--- config.mk ---
export PLATFORM = ihp-sg13g2
export DESIGN_NAME = loop_filter
export DESIGN_NICKNAME = d
export VERILOG_FILES = /design/src/rtl/adpll_pkg.sv /design/src/rtl/sat_add.sv /design/src/rtl/loop_filter.sv
export SDC_FILE = /design/constraint.sdc
export NUM_CORES = 1
export LEC_CHECK = 0
export ABC_AREA = 1
export BUFFER_PORTS_ARGS = -buffer_cell sg13g2_buf_1
export CORE_UTILIZATION = 61
export CTS_CLUSTER_DIAMETER = 30
export CTS_CLUSTER_SIZE = 5
export DETAILED_ROUTE_END_ITERATION = 10
export PLACE_DENSITY = 0.85
export SKIP_LAST_GASP = 1
export SLEW_MARGIN = 10
export SYNTH_ARGS = -nofsm -noshare
export SYNTH_HDL_FRONTEND = slang
export SYNTH_SLANG_ARGS = --single-unit
export TNS_END_PERCENT = 1
--- constraint.sdc ---
create_clock -name fpga_clk_i -period 2.6 [get_ports fpga_clk_i]
set_input_delay 0.13 -clock fpga_clk_i [delete_from_list [all_inputs] [get_ports fpga_clk_i]]
set_output_delay 0.13 -clock fpga_clk_i [all_outputs]
set_load 0.05 [all_outputs]
--- src/rtl/adpll_pkg.sv ---
// adpll_pkg: shared widths, gains, types and lock states for the ADPLL loop filter
package adpll_pkg;
  localparam int PD_WIDTH   = 20;
  localparam int CTRL_WIDTH = 24;
  localparam int INT_WIDTH  = 26;
  localparam int SUM_WIDTH  = INT_WIDTH + 2;
  localparam int KP_SHIFT   = 2;
  localparam int KI_SHIFT   = 6;
  localparam int INT_LIMIT  = 2**20;
  localparam int LOCK_TOL   = 4;
  localparam int LOCK_COUNT = 16;
  localparam logic [CTRL_WIDTH-1:0] CTRL_CENTER = 24'h100000;
  typedef logic signed [PD_WIDTH-1:0]  pd_err_t;
  typedef logic        [CTRL_WIDTH-1:0] ctrl_word_t;
  typedef logic signed [INT_WIDTH-1:0] integ_t;
  typedef enum logic [1:0] {UNLOCKED, LOCKING, LOCKED} lock_state_e;
endpackage

--- src/rtl/sat_add.sv ---
// sat_add: signed add of two IW-bit operands, clamped to [MIN, MAX] and cut to OW bits
module sat_add #(
  parameter int IW = 26,
  parameter int OW = 26,
  parameter logic signed [IW:0] MIN = '0,
  parameter logic signed [IW:0] MAX = '0
) (
  input  logic [IW-1:0] i_a,
  input  logic [IW-1:0] i_b,
  output logic [OW-1:0] o_y
);
  logic signed [IW:0] w_sum;
  assign w_sum = $signed({i_a[IW-1], i_a}) + $signed({i_b[IW-1], i_b});
  assign o_y = (w_sum > MAX) ? MAX[OW-1:0] : (w_sum < MIN) ? MIN[OW-1:0] : w_sum[OW-1:0];
endmodule

--- src/rtl/loop_filter.sv ---
// loop_filter: two-stage PI loop filter producing a saturated DCO control word and lock flag
module loop_filter
  import adpll_pkg::*;
(
  input  logic                  fpga_clk_i,
  input  logic                  reset_n_i,
  input  logic [PD_WIDTH-1:0]   pd_err_i,
  input  logic                  pd_valid_i,
  input  logic                  hold_i,
  input  logic                  clear_i,
  output logic [CTRL_WIDTH-1:0] ctrl_o,
  output logic                  ctrl_valid_o,
  output logic                  locked_o
);
  localparam int CW = $clog2(LOCK_COUNT + 1);
  localparam logic [SUM_WIDTH-1:0] CENTER_X = SUM_WIDTH'(CTRL_CENTER);

  logic        w_accept;
  integ_t      w_err_x;
  integ_t      w_integ_nx;
  integ_t      r_integ;
  integ_t      r_p;
  logic        r_v1;
  ctrl_word_t  w_ctrl;
  logic [PD_WIDTH-1:0]  w_abs;
  logic        w_in_tol;
  lock_state_e r_state;
  lock_state_e w_state_nx;
  logic [CW-1:0] r_cnt;
  logic [CW-1:0] w_cnt_nx;
  logic [CW-1:0] w_cnt_inc;
  logic        w_locked;
  logic [SUM_WIDTH-1:0] w_sum_a;
  logic [SUM_WIDTH-1:0] w_sum_b;

  assign w_accept  = pd_valid_i & ~clear_i;
  assign w_err_x   = {{(INT_WIDTH-PD_WIDTH){pd_err_i[PD_WIDTH-1]}}, pd_err_i};
  // Saturating magnitude: the most negative code negates to itself and stays far outside tolerance.
  assign w_abs     = pd_err_i[PD_WIDTH-1] ? -pd_err_i : pd_err_i;
  assign w_in_tol  = (pd_err_i != {1'b1, {(PD_WIDTH-1){1'b0}}}) && (w_abs <= PD_WIDTH'(LOCK_TOL));
  assign w_cnt_inc = r_cnt + 1'b1;
  assign w_sum_a   = CENTER_X + {{(SUM_WIDTH-INT_WIDTH){r_p[INT_WIDTH-1]}}, r_p};
  assign w_sum_b   = {{(SUM_WIDTH-INT_WIDTH){r_integ[INT_WIDTH-1]}}, r_integ};

  sat_add #(
    .IW(INT_WIDTH), .OW(INT_WIDTH),
    .MIN((INT_WIDTH+1)'(-INT_LIMIT)), .MAX((INT_WIDTH+1)'(INT_LIMIT))
  ) u_integ_sat (
    .i_a(r_integ), .i_b(w_err_x >>> KI_SHIFT), .o_y(w_integ_nx)
  );

  sat_add #(
    .IW(SUM_WIDTH), .OW(CTRL_WIDTH),
    .MIN('0), .MAX((SUM_WIDTH+1)'(2**CTRL_WIDTH - 1))
  ) u_ctrl_sat (
    .i_a(w_sum_a), .i_b(w_sum_b), .o_y(w_ctrl)
  );

  // Stage 1: capture proportional term and advance the clamped integrator
  always_ff @(posedge fpga_clk_i or negedge reset_n_i) begin
    if (!reset_n_i) begin
      r_v1    <= 1'b0;
      r_p     <= '0;
      r_integ <= '0;
    end else begin
      r_v1 <= w_accept;
      if (clear_i) r_integ <= '0;
      else if (pd_valid_i) begin
        r_p <= w_err_x >>> KP_SHIFT;
        if (!hold_i) r_integ <= w_integ_nx;
      end
    end
  end

  // Stage 2: publish the clamped control word with its lock status
  always_ff @(posedge fpga_clk_i or negedge reset_n_i) begin
    if (!reset_n_i) begin
      ctrl_o       <= CTRL_CENTER;
      ctrl_valid_o <= 1'b0;
      locked_o     <= 1'b0;
    end else begin
      ctrl_valid_o <= r_v1;
      if (r_v1) ctrl_o <= w_ctrl;
      locked_o <= clear_i ? 1'b0 : r_v1 ? w_locked : locked_o;
    end
  end

  // Lock FSM state register
  always_ff @(posedge fpga_clk_i or negedge reset_n_i) begin
    if (!reset_n_i) begin
      r_state <= UNLOCKED;
      r_cnt   <= '0;
    end else begin
      r_state <= w_state_nx;
      r_cnt   <= w_cnt_nx;
    end
  end

  // Lock FSM next state: evaluated once per accepted sample, clear wins
  always_comb begin
    w_state_nx = r_state;
    w_cnt_nx   = r_cnt;
    if (clear_i || (pd_valid_i && !w_in_tol)) begin
      w_state_nx = UNLOCKED;
      w_cnt_nx   = '0;
    end else if (pd_valid_i && r_state == UNLOCKED) begin
      w_state_nx = LOCKING;
      w_cnt_nx   = CW'(1);
    end else if (pd_valid_i && r_state == LOCKING) begin
      w_cnt_nx   = w_cnt_inc;
      w_state_nx = (w_cnt_inc == CW'(LOCK_COUNT)) ? LOCKED : LOCKING;
    end
  end

  // Lock FSM output decode
  always_comb begin
    w_locked = (r_state == LOCKED);
  end
endmodule

==> flow_summary.json, run 1 <==
{
  "status": "complete, but fails checks",
  "violations": "max-fanout violations",
  "worstPathMaxFanout": 7,
  "end_kind": "flip-flop",
  "ys.flop_type": "dfrbpq_1",
  "postLayoutCoreUtil": 0.681,
  "leakage_nw": 369,
  "die_area_sq_um": 26200,
  "synth_top_cell_by_area": "dfrbpq_1",
  "h-tree-depth": 4,
  "track_usage": 0.0900,
  "ant_nets": 0,
  "timing.final.crit_share": 0.940,
  "numCtsBuffers": 17,
  "cp.arrival_ns": 2.66,
  "clk_latency_ns": 0.33,
  "drc": 0,
  "fin_nets": 904,
  "wirelength_um": 17200,
  "drtPass1Iterations": 5,
  "seq_area_frac_synth": 0.368,
  "drive_above_1_share": 0.0578,
  "synthTopCellsByArea": "dfrbpq_1 37%, nand2_1 14%, xnor2_1 6.5%",
  "core_sq_um": 15800,
  "drtIter0Drc": 348,
  "grt_pass1_wl_um": 28000,
  "initial_core_util": 0.623,
  "yosys_warnings": 1,
  "relSlewSlack": 0.817,
  "grt_max_degree": 17,
  "fill_cells": 813,
  "n_tap_cell": 0,
  "cts.root.buffer_cell": "buf_4",
  "setup.worst_path.start_class": "flip-flop",
  "drv_slew": 0,
  "synth_area_sq_um": 9840,
  "peakVddDrop_mv": 7.57,
  "worst_pin_slew_ns": 0.459,
  "max_cap_viol_count": 0,
  "place.gp.congestion": 0.478,
  "io_buffers": 50,
  "avgViaCountPerCell": 5.76,
  "fp.dieW_um": 162,
  "n_antenna_cell": 0,
  "route.metal3.wl_um": 7380,
  "drv_fanout": 1,
  "final_area_sq_um": 10800,
  "min-delay-path-class": "in2reg",
  "final_cell_mix": "191 x nand2_1, 104 x buf_1, 92 x inv_1",
  "fmax_mhz": 409,
  "cts_buffer_depth": 2,
  "wire_per_inst_um": 19.5,
  "rows": 33,
  "fin_skew_ns": 0.00454,
  "hold_slack_ns": 0.0182,
  "period_needed_ns": 2.44,
  "finalSetupViolCount": 0,
  "pwr_density_cell_nw_per_um2": 477,
  "placed_area_sq_um": 10100,
  "metal4_length_um": 896,
  "layout_commonest_cell": "nand2_1",
  "syn-instance-count": 774,
  "rsz0062_at_grt": "true",
  "dp_hpwl_um": 13800,
  "cts_sinks": 74,
  "power_mw": 5.13,
  "dp_cells": 833,
  "vias": 5082,
  "finalNonFillerCells": 883,
  "die_y_um": 162,
  "cp.required_ns": 2.81,
  "grt_pass1_vias": 4769,
  "syn_area_per_cell_sq_um": 12.7,
  "wl_metal2_um": 8940,
  "finalHoldViolations": 0,
  "ys_types": 29,
  "crit_type": "reg2reg",
  "clk_pin_slew_ns": 0.03,
  "tritoncts": "done",
  "synth_nets": 799,
  "netlist.area_leader.share": 0.368,
  "synth-seq-cells": 74,
  "boundaryPins": 51,
  "top_layer_used": "Metal5",
  "globalRouteOverflowTotal": 0,
  "area_growth_pct": 9.44,
  "grt_antenna_before_repair": 0
}
## metrics by stage
step                setup slack [ns]  TNS, ns
floorplan                      0.533        0
global placement               0.241        0
detailed placement            0.0306        0
CTS                           0.0251        0
global route                 -0.0951    -1.53
finish                         0.155        0
## critical path, stage by stage, from the launching register on
cell and delay, ns:
dfrbpq_2 0.21, nand2_2 0.07, o21ai_1 0.15, nand2_2 0.09, nand2_2 0.05, nand3_1 0.10
nand2_2 0.05, nand3_1 0.10, nand2_2 0.06, nand3_1 0.12, nand2_2 0.06, nand3_1 0.12
nand2_2 0.08, nand3_1 0.16, inv_1 0.06, nand3_1 0.09, nand2_2 0.07, nand2_2 0.06
nand2_2 0.04, xnor2_1 0.09, nand3b_1 0.15, nand2_2 0.11, buf_8 0.10, nand3_1 0.08
nand2_1 0.04
## power by group
part           total, mW  switching, mW  internal, mW
clock network      0.761          0.291         0.470
logic               2.17           1.32         0.851
registers           2.20          0.221          1.98
total               5.13           1.83          3.30
## final timing paths
kind	from	cells after the start	endpoint	slack, ns
min in group asynchronous	reset_n_i	1	ctrl_o[17]$_DFFE_PN0P_	0.12
setup reg to reg	r_integ[0]$_DFFE_PN0P_	24	r_integ[17]$_DFFE_PN0P_	0.16
hold / removal	pd_err_i[8]	3	r_p[6]$_DFFE_PN0P_	0.02
hold reg to reg	ctrl_o[22]$_DFFE_PN0P_	1	ctrl_o[22]$_DFFE_PN0P_	0.27
max in group asynchronous	reset_n_i	4	r_p[6]$_DFFE_PN0P_	1.79
setup / recovery	r_integ[0]$_DFFE_PN0P_	24	r_integ[17]$_DFFE_PN0P_	0.16
## Yosys cell counts (all sizes together) (2+ instances only)
cell type / number
and3: 2
dlygate4sd2: 2
mux2: 6
o21ai: 51
dfrbpq: 74
and2: 11
inv: 88
a21o: 2
a21oi: 41
nor3: 10
xnor2: 44
nand2: 217
nor4: 2
nand3: 51
nand4: 7
xor2: 26
buf: 22
nor2: 83
nand2b: 16
nor2b: 13
a22oi: 2
or2: 2
## routing by layer
metal / global-route usage / vias up
Metal5: 0 / -
Metal4: 0.000518 / 4
Metal3: 0.138 / 195
Metal2: 0.232 / 2177
Metal1: - / 2706
## final cells by class
type,instances,area (sq um),share of cell area
timing repair buffer,110,865,0.0804
sequential,74,3630,0.337
multi-input combinational,588,5370,0.498
inverter,88,483,0.0448
clock buffer,17,392,0.0364
clock inverter,6,32.7,0.00303
## kinds of logic after synthesis
kind of cell / Yosys count / share of synthesized area
xor+xnor: 70 / 0.103
simple gates: 415 / 0.339
compound gates: 97 / 0.0911
flops: 74 / 0.368
buf+inv: 112 / 0.0868
mux: 6 / 0.0111
## state kept, by name, summed over array words and instances (netlist names)
| name | flops |
|---|---|
| ctrl_o | 24 |
| r_v1 | 1 |
| ctrl_valid_o | 1 |
| r_cnt | 5 |
| r_p | 18 |
| locked_o | 1 |
| r_integ | 22 |
| r_state | 2 |
## repair_timing
| action | 4_1_cts | 5_1_grt |
|---|---|---|
| hold buffers | 2 | 1 |
| setup buffers | 0 | 24 |
| hold endpoints to repair | 2 | 1 |
| resized for setup | 0 | 10 |
| endpoints found under the setup margin | 0 | 35 |
No activity file was read; power rests on OpenSTA's default activity.
==> run 2: changes to the inputs <==
--- a/config.mk
+++ b/config.mk
@@ -7,14 +7,17 @@
 export LEC_CHECK = 0
 export ABC_AREA = 1
 export BUFFER_PORTS_ARGS = -buffer_cell sg13g2_buf_1
-export CORE_UTILIZATION = 61
+export CELL_PAD_IN_SITES_DETAIL_PLACEMENT = 1
+export CELL_PAD_IN_SITES_GLOBAL_PLACEMENT = 1
+export CORE_UTILIZATION = 47
 export CTS_CLUSTER_DIAMETER = 30
 export CTS_CLUSTER_SIZE = 5
 export DETAILED_ROUTE_END_ITERATION = 10
-export PLACE_DENSITY = 0.85
+export PLACE_DENSITY = 0.84
 export SKIP_LAST_GASP = 1
 export SLEW_MARGIN = 10
 export SYNTH_ARGS = -nofsm -noshare
 export SYNTH_HDL_FRONTEND = slang
+export SYNTH_HIERARCHICAL = 1
 export SYNTH_SLANG_ARGS = --single-unit
 export TNS_END_PERCENT = 1
==> run 2 against run 1 <==
Highest routed layer unchanged; worst hold slack improved by 0.091 ns; synthesized cell count rose by 17%; clock skew rose by 0.0050 ns; largest power group unchanged; flip-flop and latch count increased by 4; non-clock buffer count is 176 higher; the flow finishes with violations (max-fanout violations, negative setup slack).
==> flow_summary.json, run 2 <==
{
  "status": "complete, but fails checks",
  "violations": "max-fanout violations, negative setup slack",
  "min-delay-start": "pd_err_i[16]",
  "netlist.area_leader.share": 0.337,
  "end_kind": "flip-flop",
  "grt_pass1_vias": 7218,
  "fmax_mhz": 290,
  "boundaryPins": 51,
  "drc": 0,
  "grt_max_degree": 26,
  "min_to": "r_p[14]$_DFFE_PN0P_",
  "post-route-worst-setup-slack_ns": -0.849,
  "tritoncts": "done",
  "synthTopCellsByArea": "dfrbpq_1 34%, nand2_1 10%, nand3_1 7.9%",
  "period_needed_ns": 3.45,
  "final_area_sq_um": 14100,
  "cts_buffer_depth": 2,
  "finalSetupViolCount": 44,
  "synth_common_cells": "163 x nand2_1, 111 x inv_1, 99 x nand3_1",
  "place.gp.congestion": 0.458,
  "dp_hpwl_um": 18300,
  "fin_skew_ns": 0.00952,
  "wirelength_um": 38400,
  "io_buffers": 50,
  "crit_top_cell": "buf_1",
  "hold_slack_ns": 0.109,
  "drtIter0Drc": 793,
  "synth_top_cell_by_area": "dfrbpq_1",
  "cts_sinks": 78,
  "dp_slack_ns": -0.117,
  "cp.required_ns": 2.78,
  "crit_start": "r_integ[0]$_DFFE_PN0P_",
  "r2r_start": "r_integ[0]$_DFFE_PN0P_",
  "syn_area_per_cell_sq_um": 12.6,
  "ys_types": 32,
  "layout_commonest_cell": "buf_1",
  "critical-path-slowest-cell": "dfrbpq_2",
  "h-tree-depth": 4,
  "leakage_nw": 508,
  "ys.flop_type": "dfrbpq_1",
  "globalRouteOverflowTotal": 0,
  "hold_buffers": 0,
  "wire_per_inst_um": 32.2,
  "relSlewSlack": 0.756,
  "drv_slew": 0,
  "core_sq_um": 23400,
  "die_y_um": 190,
  "grt_pass1_wl_um": 51200,
  "reg.largest.list": "r_integ x26, ctrl_o x24, r_p x18",
  "drv_fanout": 1,
  "cp.arrival_ns": 3.63,
  "ant_nets": 0,
  "yosys_warnings": 5,
  "max_stage_delay_ns": 0.20,
  "n_tap_cell": 0,
  "fill_cells": 1778,
  "largest_register_ff_count": 26,
  "synth_most_common_cell": "nand2_1",
  "rr_worst_depth": 37,
  "clk_pin_slew_ns": 0.03,
  "grt_antenna_before_repair": 0,
  "final_cell_mix": "268 x buf_1, 155 x nand2_1, 113 x inv_1",
  "rows": 40,
  "fin_nets": 1216,
  "track_usage": 0.124,
  "syn-instance-count": 903,
  "rsz0062_at_grt": "true",
  "cts.root.buffer_cell": "buf_8",
  "placed_area_sq_um": 12100,
  "max_cap_viol_count": 0,
  "fp.dieW_um": 190,
  "worstPathMaxFanout": 3,
  "drive_above_1_share": 0.123,
  "min_path_cells": 3,
  "min-delay-path-class": "in2reg",
  "die_area_sq_um": 36200,
  "synth_area_sq_um": 11300,
  "n_antenna_cell": 0,
  "clk_latency_ns": 0.30,
  "drtPass1Iterations": 4,
  "wl_metal2_um": 19300,
  "timing.final.crit_share": 1.33,
  "synth-seq-cells": 78,
  "seq_area_frac_synth": 0.337,
  "r2r_end": "ctrl_o[5]$_DFFE_PN0P_",
  "setup.worst_path.start_class": "flip-flop",
  "route.metal3.wl_um": 13800,
  "numCtsBuffers": 17,
  "avgViaCountPerCell": 6.56,
  "peakVddDrop_mv": 4.54,
  "metal4_length_um": 5290,
  "initial_core_util": 0.484,
  "finalHoldViolations": 0,
  "r2r_slack_ns": -0.85,
  "regMostFlops": "r_integ",
  "crit_type": "reg2reg",
  "area_growth_pct": 24.4,
  "pwr_density_cell_nw_per_um2": 297,
  "worst_pin_slew_ns": 0.611,
  "vias": 7814
}
## run 2: where the power goes
part / total [mW] / internal [mW] / switching, mW
Sequential: 1.91 / 1.82 / 0.0886
Clock: 1.38 / 0.923 / 0.454
Combinational: 0.903 / 0.293 / 0.610
Total: 4.19 / 3.03 / 1.15
## run 2: cell type report
class / instances / area [sq um] / area share
clock buffers: 17 / 749 / 0.0531
tie cells: 14 / 102 / 0.00720
clock inverters: 2 / 10.9 / 0.000771
repair buffers: 286 / 2190 / 0.155
inverters: 115 / 640 / 0.0454
multi-input cells: 679 / 6590 / 0.467
flip-flops and latches: 78 / 3830 / 0.271
## run 2: worst max path at each step
stage | slack [ns] | depth (start not counted) | end
after floorplan | 0.19 | 35 | ctrl_o[10]$_DFFE_PN0P_
after global placement | 0.02 | 32 | r_integ[1]$_DFFE_PN0P_
after detailed placement | -0.12 | 32 | ctrl_o[5]$_DFFE_PN0P_
after CTS | -0.02 | 32 | ctrl_o[0]$_DFFE_PN0P_
after global routing | -0.97 | 33 | ctrl_o[11]$_DFFE_PN0P_
final | -0.85 | 37 | ctrl_o[5]$_DFFE_PN0P_
## run 2: worst max-delay path: cells and delay by family, from the launching register on
family          cells  cell delay, ns
buf+inv            26            1.97
simple gates        8            0.72
compound gates      2            0.31
flops               1            0.20
mux                 1            0.11
## run 2: kinds of logic (layout without fill, tap and decap cells)
kind of cell	after synthesis	count (layout)	share of synthesized area
simple gates	488	488	0.371
compound gates	106	106	0.0876
xor+xnor	53	53	0.0678
flops	78	78	0.337
other cells	1	14	0.000640
buf+inv	145	420	0.0845
mux	32	32	0.0512
## run 2: timing repair
action / CTS / global route
hold endpoints to repair: 0 / 0
pin swaps: 10 / 15
endpoints found under the setup margin: 43 / 50
resized for setup: 17 / 7
setup buffers: 130 / 36
## run 2: per-layer routing
layer,vias to the layer above,part of all wire,GRT usage
Metal4,6,0.14,0.0199
Metal5,-,0.00018,0
Metal1,3493,-,-
Metal3,607,0.36,0.160
Metal2,3708,0.50,0.341
## run 2: through the flow
| stage | std cells | setup TNS (ns) | total power, mW | util |
|---|---|---|---|---|
| after global placement | 1012 | 0 | 2.63 | 0.516 |
| after CTS | 1161 | -0.121 | 4.05 | 0.592 |
| final | 1191 | -19.63 | 4.19 | 0.602 |
| after detailed placement | 1012 | -1.51 | 2.66 | 0.516 |
| after floorplan | 916 | 0 | 2.45 | - |
| after global routing | 1191 | -30.74 | 4.31 | 0.602 |
